This run uses the ASAP7 PDK with modified .lib files. The gates' delay, capacitance and power values were changed, so the results differ from those of the original ASAP7. The other PDK files (.lef, .gds, wire RC) are unchanged.

File: src/rtl/leaf_output_packetizer.sv
// leaf_output_packetizer: serializes wide user output words into BFT packets.
// Each packet carries {valid, leaf, port, wrapping BRAM addr, payload slice}.
// Emission is gated by credits that mirror free space in the receiver buffer.
module leaf_output_packetizer #(
    parameter int PACKET_BITS           = 49,
    parameter int PAYLOAD_BITS          = 32,
    parameter int NUM_LEAF_BITS         = 5,
    parameter int NUM_PORT_BITS         = 4,
    parameter int NUM_ADDR_BITS         = 7,
    parameter int FREESPACE_UPDATE_SIZE = 64,
    parameter int DATA_USER_OUT_TOTAL   = 256
) (
    input  logic                           clk,
    input  logic                           reset,
    input  logic [NUM_LEAF_BITS-1:0]       dest_leaf,
    input  logic [NUM_PORT_BITS-1:0]       dest_port,
    input  logic [DATA_USER_OUT_TOTAL-1:0] din_leaf_user2interface,
    input  logic                           vld_user2interface,
    output logic                           ack_interface2user,
    input  logic                           credit_update,
    input  logic                           resend,
    output logic [PACKET_BITS-1:0]         dout_leaf_interface2bft,
    output logic                           stall_condition,
    output logic [31:0]                    full_cnt
);

    localparam int NUM_BEATS = DATA_USER_OUT_TOTAL / PAYLOAD_BITS;
    localparam int BEAT_W    = (NUM_BEATS > 1) ? $clog2(NUM_BEATS) : 1;
    localparam int CREDIT_W  = NUM_ADDR_BITS + 1;
    localparam logic [CREDIT_W-1:0] CREDIT_MAX = {1'b1, {NUM_ADDR_BITS{1'b0}}};
    localparam logic [BEAT_W-1:0]   LAST_BEAT  = BEAT_W'(NUM_BEATS - 1);

    typedef enum logic {ST_IDLE, ST_SEND} state_t;

    state_t                           r_state;
    state_t                           w_state_next;
    logic [DATA_USER_OUT_TOTAL-1:0]   r_shift;
    logic [NUM_LEAF_BITS-1:0]         r_leaf;
    logic [NUM_PORT_BITS-1:0]         r_port;
    logic [NUM_ADDR_BITS-1:0]         r_addr;
    logic [CREDIT_W-1:0]              r_credits;
    logic [CREDIT_W-1:0]              w_credits_next;
    logic [31:0]                      w_credit_sum;
    logic [BEAT_W-1:0]                r_beat;
    logic [PACKET_BITS-1:0]           r_dout;
    logic [31:0]                      r_full_cnt;
    logic                             w_accept;
    logic                             w_emit;
    logic                             w_stall;
    logic [PACKET_BITS-1:0]           w_packet;

    assign w_packet                = {1'b1, r_leaf, r_port, r_addr, r_shift[PAYLOAD_BITS-1:0]};
    assign dout_leaf_interface2bft = r_dout;
    assign stall_condition         = w_stall;
    assign full_cnt                = r_full_cnt;

    // State register.
    always_ff @(posedge clk) begin
        // NOTE: sequential state uses non-blocking assignments so every register samples pre-edge values.
        if (reset) r_state <= ST_IDLE;
        else       r_state <= w_state_next;
    end

    // Next-state, handshake and emit/stall decode.
    always_comb begin
        // NOTE: every output gets a default first so no path leaves a value held (no latch).
        w_state_next       = r_state;
        ack_interface2user = 1'b0;
        w_accept           = 1'b0;
        w_emit             = 1'b0;
        w_stall            = 1'b0;
        case (r_state)
            ST_IDLE: begin
                ack_interface2user = 1'b1;
                if (vld_user2interface) begin
                    w_accept     = 1'b1;
                    w_state_next = ST_SEND;
                end
            end
            ST_SEND: begin
                if (r_credits != '0 && !resend) begin
                    w_emit = 1'b1;
                    if (r_beat == LAST_BEAT) w_state_next = ST_IDLE;
                end else begin
                    w_stall = 1'b1;
                end
            end
            default: w_state_next = ST_IDLE;
        endcase
    end

    // Credit arithmetic: return and consume in one step, then saturate at buffer depth.
    always_comb begin
        w_credit_sum = 32'(r_credits)
                     + (credit_update ? 32'(FREESPACE_UPDATE_SIZE) : 32'd0)
                     - (w_emit ? 32'd1 : 32'd0);
        w_credits_next = (w_credit_sum > 32'(CREDIT_MAX)) ? CREDIT_MAX
                                                          : w_credit_sum[CREDIT_W-1:0];
    end

    // Word capture and beat serialization; frozen on cycles without an emit.
    always_ff @(posedge clk) begin
        // NOTE: the payload path carries no reset; the FSM reset alone keeps stale data from being emitted.
        if (w_accept) begin
            r_shift <= din_leaf_user2interface;
            r_leaf  <= dest_leaf;
            r_port  <= dest_port;
            r_beat  <= '0;
        end else if (w_emit) begin
            r_shift <= r_shift >> PAYLOAD_BITS;
            r_beat  <= r_beat + BEAT_W'(1);
        end
    end

    // Packet output register, address, credits and stall counter.
    always_ff @(posedge clk) begin
        if (reset) begin
            r_dout     <= '0;
            r_addr     <= '0;
            r_credits  <= CREDIT_MAX;
            r_full_cnt <= '0;
        end else begin
            r_dout    <= w_emit ? w_packet : '0;
            r_credits <= w_credits_next;
            if (w_emit)  r_addr     <= r_addr + NUM_ADDR_BITS'(1);
            if (w_stall) r_full_cnt <= r_full_cnt + 32'd1;
        end
    end

endmodule

File: config.mk
export PLATFORM = asap7
export DESIGN_NAME = leaf_output_packetizer
export DESIGN_NICKNAME = d
export VERILOG_FILES = /design/src/rtl/leaf_output_packetizer.sv
export SDC_FILE = /design/constraint.sdc
export NUM_CORES = 1
export LEC_CHECK = 0
export BC_NLDM_LIB_FILES = /design/modified/asap7sc7p5t_AO_RVT_FF_nldm_211120.lib /design/modified/asap7sc7p5t_INVBUF_RVT_FF_nldm_220122.lib /design/modified/asap7sc7p5t_OA_RVT_FF_nldm_211120.lib /design/modified/asap7sc7p5t_SIMPLE_RVT_FF_nldm_211120.lib /design/modified/asap7sc7p5t_SEQ_RVT_FF_nldm_220123.lib
export BUFFER_PORTS_ARGS = -buffer_cell BUFx2_ASAP7_75t_R
export CORE_MARGIN = 1
export CORE_UTILIZATION = 50
export CORNER = BC
export DETAILED_ROUTE_END_ITERATION = 6
export HOLD_SLACK_MARGIN = 12.0
export MAX_ROUTING_LAYER = M5
export PLACE_DENSITY = 0.86
export SYNTH_ARGS = -nofsm -noshare
export SYNTH_HDL_FRONTEND = slang
export SYNTH_SLANG_ARGS = --single-unit
export TNS_END_PERCENT = 100
File: constraint.sdc
# times in ps, capacitances in fF
create_clock -name clk -period 290 [get_ports clk]
set_input_delay 58 -clock clk [delete_from_list [all_inputs] [get_ports clk]]
set_output_delay 58 -clock clk [all_outputs]
set_load 2 [all_outputs]
File: asap7_excerpts/config.mk
# From asap7/config.mk (excerpt)
# The design's config.mk overrides what is set with ?=.
export DONT_USE_CELLS          = *x1p*_ASAP7* *xp*_ASAP7*
export DONT_USE_CELLS          += SDF* ICG*
export MIN_ROUTING_LAYER       ?= M2
export MIN_CLK_ROUTING_LAYER   ?= M4
export MAX_ROUTING_LAYER       ?= M7
File: asap7_excerpts/tech.lef
# From asap7/lef/asap7_tech_1x_201209.lef (excerpt)
LAYER M1
  TYPE ROUTING ;
  DIRECTION VERTICAL ;
  PITCH 0.036 ;
  WIDTH 0.018 ;
END M1
LAYER M2
  TYPE ROUTING ;
  DIRECTION HORIZONTAL ;
  WIDTH 0.018 ;
  PITCH 0.045 0.036 ;
END M2
LAYER M3
  TYPE ROUTING ;
  DIRECTION VERTICAL ;
  PITCH 0.036 ;
  WIDTH 0.018 ;
END M3
LAYER M4
  TYPE ROUTING ;
  DIRECTION HORIZONTAL ;
  PITCH 0.048 ;
  WIDTH 0.024 ;
END M4
LAYER M5
  TYPE ROUTING ;
  DIRECTION VERTICAL ;
  PITCH 0.048 ;
  WIDTH 0.024 ;
END M5
LAYER M6
  TYPE ROUTING ;
  DIRECTION HORIZONTAL ;
  PITCH 0.064 ;
  WIDTH 0.032 ;
END M6
LAYER M7
  TYPE ROUTING ;
  DIRECTION VERTICAL ;
  PITCH 0.064 ;
  WIDTH 0.032 ;
  TYPE ROUTING ;
  DIRECTION VERTICAL ;
END M7
# From asap7/lef/asap7sc7p5t_28_R_1x_220121a.lef (excerpt)
SITE asap7sc7p5t
  CLASS CORE ;
  SIZE 0.054 BY 0.270 ;
END asap7sc7p5t
File: asap7_excerpts/setRC.tcl
# From asap7/setRC.tcl (excerpt)
# Resistance in kohm and capacitance in fF, per um of wire. Final timing uses extracted values instead.
set_layer_rc -layer M2 -resistance 4.62311E-02 -capacitance 1.84542E-01
set_layer_rc -layer M3 -resistance 3.63251E-02 -capacitance 1.53955E-01
set_layer_rc -layer M4 -resistance 2.03083E-02 -capacitance 1.89434E-01
set_layer_rc -layer M5 -resistance 1.93005E-02 -capacitance 1.71593E-01
set_layer_rc -layer M6 -resistance 1.18619E-02 -capacitance 1.76146E-01
set_layer_rc -layer M7 -resistance 1.25311E-02 -capacitance 1.47030E-01
set_wire_rc -signal -resistance 3.23151E-02 -capacitance 1.73323E-01
set_wire_rc -clock -resistance 5.13971E-02 -capacitance 1.44549E-01
File: asap7_excerpts/modified/cells.lib
/* modified .lib (not the original values) */
/* Excerpt of the modified library that the flow read. It holds, for a selection of cell families,
   the type with the most instances after synthesis. It also covers part of the worst setup path
   after layout. Some of that path's arcs have their delay table, with only the index points near
   the path's slews and loads. Further tables are examples, with their first few index points only.
   Units and nominal conditions, the same in each file, are given once. Everything else is left out.
   */
/* /design/modified/asap7sc7p5t_AO_RVT_FF_nldm_211120.lib (modified) */
library (asap7sc7p5t_AO_RVT_FF_nldm_211120) {
  delay_model : table_lookup;
  capacitive_load_unit (1,ff);
  leakage_power_unit : "1pW";
  time_unit : "1ps";
  voltage_unit : "1V";
  nom_voltage : 0.77;
  lu_table_template (delay_template_7x7_x1) {
    variable_1 : input_net_transition;
    variable_2 : total_output_net_capacitance;
  }
  power_lut_template (power_template_7x7_x1) {
    variable_1 : input_transition_time;
    variable_2 : total_output_net_capacitance;
  }
  cell (AO221x1_ASAP7_75t_R) {
    area : 0.1458;
    leakage_power () {
      value : 89.2792;
    }
    pin (Y) {
      direction : output;
      function : "(A1 * A2) + (B1 * B2) + (C)";
      max_capacitance : 46.08;
      internal_power () {
        related_pin : "C";
        when : "(!A1 * !A2 * !B1 * !B2)";
        rise_power (power_template_7x7_x1) {
          index_1 ("5, 10, 20");
          index_2 ("0.72, 1.44, 2.88");
          values ( \
            "0.1759, 0.182946, 0.190774", \
            "0.170739, 0.177456, 0.183616", \
            "0.165366, 0.168365, 0.174789" \
          );
        }
      }
    }
    pin (A1) {
      direction : input;
      capacitance : 0.671229;
    }
    pin (A2) {
      direction : input;
      capacitance : 0.627471;
    }
    pin (B1) {
      direction : input;
      capacitance : 0.730157;
    }
    pin (B2) {
      direction : input;
      capacitance : 0.68811;
    }
    pin (C) {
      direction : input;
      capacitance : 0.684047;
    }
  }
  cell (AOI21x1_ASAP7_75t_R) {
    area : 0.11664;
    pin (Y) {
      direction : output;
      function : "(!A1 * !B) + (!A2 * !B)";
      max_capacitance : 23.04;
      timing () {
        related_pin : "A2";
        timing_sense : negative_unate;
        timing_type : combinational;
        cell_fall (delay_template_7x7_x1) {
          index_1 ("10, 20, 40, 80");
          index_2 ("0.72, 1.44, 2.88");
          values ( \
            "4.91968, 6.04391, 8.13149", \
            "5.86247, 7.1333, 9.44861", \
            "7.1196, 8.71965, 11.4117", \
            "8.64823, 10.7109, 14.1604" \
          );
        }
      }
    }
    pin (A1) {
      direction : input;
      capacitance : 1.58693;
    }
    pin (A2) {
      direction : input;
      capacitance : 1.39491;
    }
    pin (B) {
      direction : input;
      capacitance : 1.58927;
    }
  }
}
/* /design/modified/asap7sc7p5t_INVBUF_RVT_FF_nldm_220122.lib (modified) */
library (asap7sc7p5t_INVBUF_RVT_FF_nldm_211120) {
  lu_table_template (delay_template_7x7_x1) {
    variable_1 : input_net_transition;
    variable_2 : total_output_net_capacitance;
  }
  cell (BUFx2_ASAP7_75t_R) {
    area : 0.0729;
    leakage_power () {
      value : 164.39;
    }
    pin (Y) {
      direction : output;
      function : "A";
      max_capacitance : 92.16;
      timing () {
        related_pin : "A";
        timing_sense : positive_unate;
        timing_type : combinational;
        cell_rise (delay_template_7x7_x1) {
          index_1 ("10, 20, 40");
          index_2 ("1.44, 2.88");
          values ( \
            "10.6375, 12.3446", \
            "12.6597, 14.3561", \
            "15.4051, 17.1562" \
          );
        }
      }
    }
    pin (A) {
      direction : input;
      capacitance : 0.611665;
    }
  }
  cell (INVx1_ASAP7_75t_R) {
    area : 0.04374;
    leakage_power () {
      value : 35.8778;
    }
    pin (Y) {
      direction : output;
      function : "!A";
      max_capacitance : 46.08;
      timing () {
        related_pin : "A";
        timing_sense : negative_unate;
        timing_type : combinational;
        cell_rise (delay_template_7x7_x1) {
          index_1 ("5, 10, 20");
          index_2 ("0.72, 1.44");
          values ( \
            "5.5599, 7.67398", \
            "7.14212, 9.4742", \
            "9.38125, 12.479" \
          );
        }
      }
    }
    pin (A) {
      direction : input;
      capacitance : 1.02557;
    }
  }
}
/* /design/modified/asap7sc7p5t_OA_RVT_FF_nldm_211120.lib (modified) */
library (asap7sc7p5t_OA_RVT_FF_nldm_211120) {
  lu_table_template (delay_template_7x7_x1) {
    variable_1 : input_net_transition;
    variable_2 : total_output_net_capacitance;
  }
  cell (OA21x2_ASAP7_75t_R) {
    area : 0.10206;
    leakage_power () {
      value : 153.911;
    }
    pin (Y) {
      direction : output;
      function : "(A1 * B) + (A2 * B)";
      max_capacitance : 92.16;
      timing () {
        related_pin : "A1";
        timing_sense : positive_unate;
        timing_type : combinational;
        cell_rise (delay_template_7x7_x1) {
          index_1 ("5, 10");
          index_2 ("1.44, 2.88");
          values ( \
            "14.8333, 17.2333", \
            "16.2193, 18.6199" \
          );
        }
      }
    }
    pin (A1) {
      direction : input;
      capacitance : 0.8657;
    }
    pin (A2) {
      direction : input;
      capacitance : 0.907886;
    }
    pin (B) {
      direction : input;
      capacitance : 0.890849;
    }
  }
}
/* /design/modified/asap7sc7p5t_SIMPLE_RVT_FF_nldm_211120.lib (modified) */
library (asap7sc7p5t_SIMPLE_RVT_FF_nldm_250407) {
  lu_table_template (delay_template_7x7) {
    variable_1 : input_net_transition;
    variable_2 : total_output_net_capacitance;
  }
  power_lut_template (power_template_7x7) {
    variable_1 : input_transition_time;
    variable_2 : total_output_net_capacitance;
  }
  cell (AND3x1_ASAP7_75t_R) {
    area : 0.08748;
    cell_leakage_power : 123.806;
    leakage_power () {
      value : 123.806;
    }
    pin (Y) {
      direction : output;
      function : "(A * B * C)";
      max_capacitance : 46.08;
      internal_power () {
        related_pin : "C";
        rise_power (power_template_7x7) {
          index_1 ("5, 10, 20");
          index_2 ("0.72, 1.44, 2.88");
          values ( \
            "0.514217, 0.528182, 0.545033", \
            "0.499055, 0.512869, 0.529772", \
            "0.484987, 0.494024, 0.509081" \
          );
        }
      }
    }
    pin (A) {
      direction : input;
      capacitance : 0.731721;
    }
    pin (B) {
      direction : input;
      capacitance : 0.685941;
    }
    pin (C) {
      direction : input;
      capacitance : 0.722867;
    }
  }
  cell (AND3x2_ASAP7_75t_R) {
    area : 0.10206;
    pin (Y) {
      direction : output;
      function : "(A * B * C)";
      max_capacitance : 92.16;
      timing () {
        related_pin : "A";
        timing_sense : positive_unate;
        timing_type : combinational;
        cell_rise (delay_template_7x7) {
          index_1 ("40, 80, 160");
          index_2 ("1.44, 2.88, 5.76");
          values ( \
            "37.6276, 41.5703, 48.1467", \
            "45.7997, 49.753, 56.2704", \
            "57.0505, 61.2448, 67.9298" \
          );
        }
      }
    }
    pin (A) {
      direction : input;
      capacitance : 0.732621;
    }
    pin (B) {
      direction : input;
      capacitance : 0.685815;
    }
    pin (C) {
      direction : input;
      capacitance : 0.72298;
    }
  }
  cell (NAND2x1_ASAP7_75t_R) {
    area : 0.08748;
    cell_leakage_power : 99.311;
    leakage_power () {
      value : 99.311;
    }
    pin (Y) {
      direction : output;
      function : "(!A) + (!B)";
      max_capacitance : 46.08;
      timing () {
        related_pin : "A";
        timing_sense : negative_unate;
        timing_type : combinational;
        cell_rise (delay_template_7x7) {
          index_1 ("5, 10, 20");
          index_2 ("0.72, 1.44, 2.88");
          values ( \
            "7.67739, 9.65963, 13.5128", \
            "9.30004, 11.2941, 15.1735", \
            "12.1714, 14.544, 18.5764" \
          );
        }
      }
    }
    pin (A) {
      direction : input;
      capacitance : 1.43504;
    }
    pin (B) {
      direction : input;
      capacitance : 1.43713;
    }
  }
  cell (NOR2x1_ASAP7_75t_R) {
    area : 0.08748;
    cell_leakage_power : 81.195;
    leakage_power () {
      value : 81.195;
    }
    pin (Y) {
      direction : output;
      function : "(!A * !B)";
      max_capacitance : 46.08;
      timing () {
        related_pin : "B";
        timing_sense : negative_unate;
        timing_type : combinational;
        cell_rise (delay_template_7x7) {
          index_1 ("20, 40");
          index_2 ("1.44, 2.88, 5.76");
          values ( \
            "9.87908, 13.5858, 19.8053", \
            "12.5378, 17.3778, 24.9748" \
          );
        }
      }
    }
    pin (A) {
      direction : input;
      capacitance : 1.23107;
    }
    pin (B) {
      direction : input;
      capacitance : 1.24773;
    }
  }
  cell (OR2x2_ASAP7_75t_R) {
    area : 0.08748;
    cell_leakage_power : 147.383;
    leakage_power () {
      value : 147.383;
    }
    pin (Y) {
      direction : output;
      function : "(A) + (B)";
      max_capacitance : 92.16;
      timing () {
        related_pin : "A";
        timing_sense : positive_unate;
        timing_type : combinational;
        cell_rise (delay_template_7x7) {
          index_1 ("5, 10");
          index_2 ("1.44, 2.88");
          values ( \
            "18.1403, 21.1315", \
            "20.1224, 23.1059" \
          );
        }
      }
    }
    pin (A) {
      direction : input;
      capacitance : 0.815249;
    }
    pin (B) {
      direction : input;
      capacitance : 0.8123;
    }
  }
  cell (XNOR2x2_ASAP7_75t_R) {
    area : 0.16038;
    cell_leakage_power : 216.111;
    leakage_power () {
      value : 216.111;
    }
    pin (Y) {
      direction : output;
      function : "(A * B) + (!A * !B)";
      max_capacitance : 92.16;
      timing () {
        related_pin : "A";
        timing_sense : non_unate;
        timing_type : combinational;
        cell_rise (delay_template_7x7) {
          index_1 ("5, 10");
          index_2 ("1.44, 2.88, 5.76");
          values ( \
            "15.3441, 17.022, 20.0344", \
            "16.1991, 17.881, 20.8903" \
          );
        }
      }
    }
    pin (A) {
      direction : input;
      capacitance : 1.20129;
    }
    pin (B) {
      direction : input;
      capacitance : 1.12592;
    }
  }
}
/* /design/modified/asap7sc7p5t_SEQ_RVT_FF_nldm_220123.lib (modified) */
library (asap7sc7p5t_SEQ_RVT_FF_nldm_220123) {
  lu_table_template (delay_template_7x7) {
    variable_1 : input_net_transition;
    variable_2 : total_output_net_capacitance;
  }
  power_lut_template (passive_power_template_7x1) {
    variable_1 : input_transition_time;
  }
  cell (DFFHQNx1_ASAP7_75t_R) {
    area : 0.2916;
    leakage_power () {
      value : 159.74;
    }
    pin (QN) {
      direction : output;
      function : "IQN";
      max_capacitance : 46.08;
      timing () {
        related_pin : "CLK";
        timing_sense : non_unate;
        timing_type : rising_edge;
        cell_rise (delay_template_7x7) {
          index_1 ("5, 10");
          index_2 ("5.76, 11.52");
          values ( \
            "47.001, 61.5231", \
            "48.4205, 62.9544" \
          );
        }
      }
    }
    pin (CLK) {
      direction : input;
      capacitance : 0.652512;
      internal_power () {
        when : "(!D * !QN)";
        fall_power (passive_power_template_7x1) {
          index_1 ("5, 10, 20");
          values ( \
            "0.788333, 0.78197, 0.776306" \
          );
        }
      }
    }
    pin (D) {
      direction : input;
      capacitance : 0.776687;
    }
    ff (IQN,IQNN) {
      clocked_on : "CLK";
      next_state : "!D";
    }
  }
}
Results with the modified .lib:
# Cells and area after synthesis, for the excerpt's cell types
# lib_cell count total_area_um2
set synth_cells_by_type {}
lappend synth_cells_by_type {DFFHQNx1 365 106.434}
lappend synth_cells_by_type {INVx1 312 13.647}
lappend synth_cells_by_type {AO221x1 224 32.659}
lappend synth_cells_by_type {AND3x1 222 19.421}
lappend synth_cells_by_type {BUFx2 132 9.623}
lappend synth_cells_by_type {NOR2x1 95 8.311}
lappend synth_cells_by_type {OA21x2 28 2.858}
lappend synth_cells_by_type {NAND2x1 19 1.662}
lappend synth_cells_by_type {OR2x2 19 1.662}
lappend synth_cells_by_type {XNOR2x2 16 2.566}
lappend synth_cells_by_type {AOI21x1 3 0.350}
lappend synth_cells_by_type {AND3x2 2 0.204}
lappend synth_cells_by_type {{types not in the excerpt (19)} 140 14.420}
lappend synth_cells_by_type {total 1577 213.816}

# Slew, load and delay along the final worst setup path
# Loads are pin plus wire capacitance. Wire resistance can move a delay away from a plain table lookup.
dict set report layout_launch {
  path_type {flip-flop to output port}
  launch_clock_arrival_ps 55.2
}
# lib_cell pins edge_in_out wire_delay_in_ps input_transition_ps output_load_fF arc_delay_ps
set layout_arcs {}
lappend layout_arcs {DFFHQNx1 {CLK to QN} {rise to rise} 0.0 9.2 8.17 53.9}
lappend layout_arcs {AND3x2 {A to Y} {rise to rise} 0.9 52.5 4.84 48.5}
lappend layout_arcs {AOI21x1 {A2 to Y} {rise to fall} 0.2 29.0 2.11 8.9}
lappend layout_arcs {BUFx3 {A to Y} {fall to fall} 0.3 13.4 21.43 18.4}
lappend layout_arcs {NOR2x1 {B to Y} {fall to rise} 6.7 38.3 3.46 18.4}
lappend layout_arcs {BUFx2 {A to Y} {rise to rise} 0.4 25.4 2.20 14.2}
dict set report layout_path_end {
  arrival_time_ps 226.2
  required_ps 232.0
  slack_ps 5.8
}

Results with the modified .lib:
==> impl_metrics.json <==
{
  "ant_nets": 0,
  "crit_chain": "AND3x2 > AOI21x1 > BUFx3 > NOR2x1 > BUFx2",
  "p_leak_nw": 221,
  "maxSlewHeadroom": 0.521,
  "htreeDepth": 2,
  "worstHoldStart": "din_leaf_user2interface[232]",
  "num_vias": 17200,
  "fmax_mhz": 3520,
  "gp_congestion": 0.629,
  "cts.sinks": 365,
  "async_reset_ff_frac": 0,
  "outcome": "finished, final reports clean",
  "cts-root-buf": "BUFx4",
  "p_seq_frac": 0.455,
  "synth_top_area_cell": "DFFHQNx1",
  "rows": 76,
  "power_frac_clock": 0.316,
  "crit_family": "simple AND/OR/NAND/NOR gates",
  "hold_viol": 0,
  "drt-total-wl_mm": 5.25,
  "hp-class": "in -> reg",
  "worst_slew_pin_slew_ps": 153,
  "n_antenna_cell": 0,
  "grt-ovfl-total": 0,
  "start_kind": "flop",
  "dieWidth_um": 22.7,
  "rsz0062_at_grt": "false",
  "maxCapViolations": 0,
  "netlist_area_um2": 214,
  "initial_core_util": 0.505,
  "endpoint_kind": "output port",
  "grt_pass1_wl_mm": 7.86,
  "cts-buffers-inserted": 43,
  "insertion_delay_ps": 57,
  "grt_max_degree": 83,
  "worstPathArrival_ps": 226,
  "sw_frac_of_total": 0.254,
  "grtUsageTotal": 0.153,
  "critical_path_peak_fanout": 21,
  "yosys_warnings": 1,
  "min_to": "r_shift[232]",
  "die-height_um": 22.7,
  "synth_nets": 1847,
  "cts_tree": "built",
  "synthFlopType": "DFFHQNx1",
  "route.detailed.drc": 0,
  "post_synth_inst_count": 1577,
  "min_period_ps": 284,
  "path_buf_inv": 2,
  "switchingPower_mw": 1.53,
  "r2r-start": "full_cnt[12]",
  "grt_pass1_vias": 15600,
  "reg2reg_to": "full_cnt[18]",
  "dpl.hpwl_mm": 3.49,
  "vdd_drop_max_uv": 9340,
  "via_per_inst": 7.38,
  "ios": 353,
  "yosys-top-cells-area": "DFFHQNx1 (50%), AO221x1 (15%), AND3x1 (9.1%)",
  "drt_iter0_drc": 851,
  "setup_tns_ps": 0,
  "p_int_mw": 4.49,
  "hold_depth": 2,
  "wl_per_cell_um": 2.26,
  "cpMaxStageDelayCell": "DFFHQNx1",
  "min_period_over_period": 0.980,
  "clock_path_buffers": 3,
  "synthToLayoutAreaGrowth_pct": 25.7,
  "crit_required_ps": 232,
  "syn_avg_cell_area_um2": 0.136,
  "hold_ws_ps": 16.6,
  "finalSetupViolations": 0,
  "combinationalPowerShare": 0.230,
  "coreArea_um2": 423,
  "power_density_nw_per_um2": 22400,
  "layout-drive-gt1-share": 0.386,
  "critical_path_class": "reg -> out",
  "reg2reg_slack_ps": 17,
  "ff2ff_path_depth": 5,
  "yosysSeqAreaShare": 0.498,
  "synth_top_area_share": 0.498,
  "synth-seq-cells": 365,
  "slew_violations": 0,
  "cp_slowest_stage_delay_ps": 54,
  "clk_pin_slew_worst_paths_ps": 10,
  "clock_skew_ps": 5.93,
  "fp.dieArea_um2": 514,
  "first_pass_iters": 5,
  "synthDistinctLibCells": 31,
  "port_buffers": 352,
  "finalNetCount": 2417
}
[flip-flops by register name, indices dropped and copies added (netlist names)]
signal                   count
dout_leaf_interface2bft     49
r_port                       4
r_beat                       3
r_credits                    8
r_leaf                       5
r_shift                    256
r_state                      1
full_cnt                    32
r_addr                       7
[logic make-up (layout without fill, tap and decap cells)]
group | count (synthesis) | after routing | share of synthesized area
buffers and inverters | 445 | 1043 | 0.110
AOI/OAI and AO/OA | 321 | 321 | 0.199
and+or+nand+nor | 426 | 426 | 0.179
DFF | 365 | 365 | 0.498
xor gates and xnor gates | 20 | 20 | 0.0150
[cell usage in the layout, fill, tap and decap left out, drive strengths merged]
cell / instances
AND5: 2
NOR2: 95
AO21: 39
AND3: 224
NAND3: 1
OR5: 11
OR3: 21
DFFHQN: 365
INV: 316
OAI22: 1
OA211: 10
AOI22: 1
BUF: 727
NOR3: 1
OAI21: 14
AO221: 224
NAND2: 19
OA21: 28
XOR2: 4
OR4: 15
AOI21: 3
OR2: 19
XNOR2: 16
AND4: 2
AND2: 16
AOI211: 1
[worst max path at each step]
| stage | start | slack, ps | endpoint | cells after the start |
|---|---|---|---|---|
| after floorplan | full_cnt[3] | 10 | full_cnt[21] | 5 |
| after global placement | full_cnt[4] | 26 | full_cnt[21] | 5 |
| after detailed placement | full_cnt[12] | 19 | full_cnt[18] | 5 |
| after CTS | r_credits[1] | 2 | stall_condition | 5 |
| after global routing | r_credits[7] | 0.7 | stall_condition | 5 |
| final | r_credits[7] | 6 | stall_condition | 5 |
[timing repair]
item	CTS	global route
setup buffers	0	2
endpoints found under the hold margin	215	41
pin swaps	0	0
resized for setup	1	3
hold buffers	215	41
endpoints found under the setup margin	1	1
[synth_stat cells (10+ instances only)]
cell type  instances
DFFHQNx1         365
BUFx2            132
AO221x1          224
OR2x2             19
AND2x2            16
INVx1            312
NAND2x1           19
OA211x2           10
AO21x1            39
OR4x1             13
NOR2x1            95
XNOR2x2           16
OAI21x1           14
AND3x1           222
OR3x1             19
OA21x2            28
[power groups by stage]
stage | registers [mW] | clock network, mW | logic [mW]
2_1_floorplan | 2.77 | 0 | 1.07
3_3_place_gp | 2.78 | 0 | 1.25
3_5_place_dp | 2.79 | 0 | 1.26
4_1_cts | 2.74 | 1.91 | 1.35
5_1_grt | 2.75 | 1.97 | 1.44
6_report | 2.74 | 1.90 | 1.38
[stage by stage]
step	total power, mW	instances	utilization	setup slack [ps]	cell area (um^2)
floorplan	3.85	1577	-	9.59	214
global placement	4.03	1996	0.566	25.8	240
detailed placement	4.05	1996	0.566	19.1	240
CTS	6.00	2284	0.628	1.86	266
global route	6.15	2327	0.635	0.733	269
finish	6.03	2327	0.635	5.82	269
[layout make-up]
class / count / area (um^2)
fillers: 1696 / 154
flip-flops and latches: 365 / 106
multi-input cells: 767 / 84.4
repair buffers: 658 / 49.6
inverters: 312 / 13.6
clock buffers: 69 / 10.0
well taps: 152 / 4.43
clock inverters: 4 / 0.248
[worst register-to-register path, delay by kind of cell (launching register included)]
family | cells | stage delay (ps)
and+or+nand+nor | 5 | 224
DFF | 1 | 43
[metal layers]
metal | vias up | wire, um | global-route usage
M2 | 8775 | 1790 | 0.271
M4 | 273 | 680 | 0.0308
M6 | 0 | 0 | -
M7 | - | 0 | -
M1 | 6554 | - | -
M5 | 0 | 329 | 0.0444
M3 | 1563 | 2450 | 0.228
No activity file was read; power rests on OpenSTA's default activity.
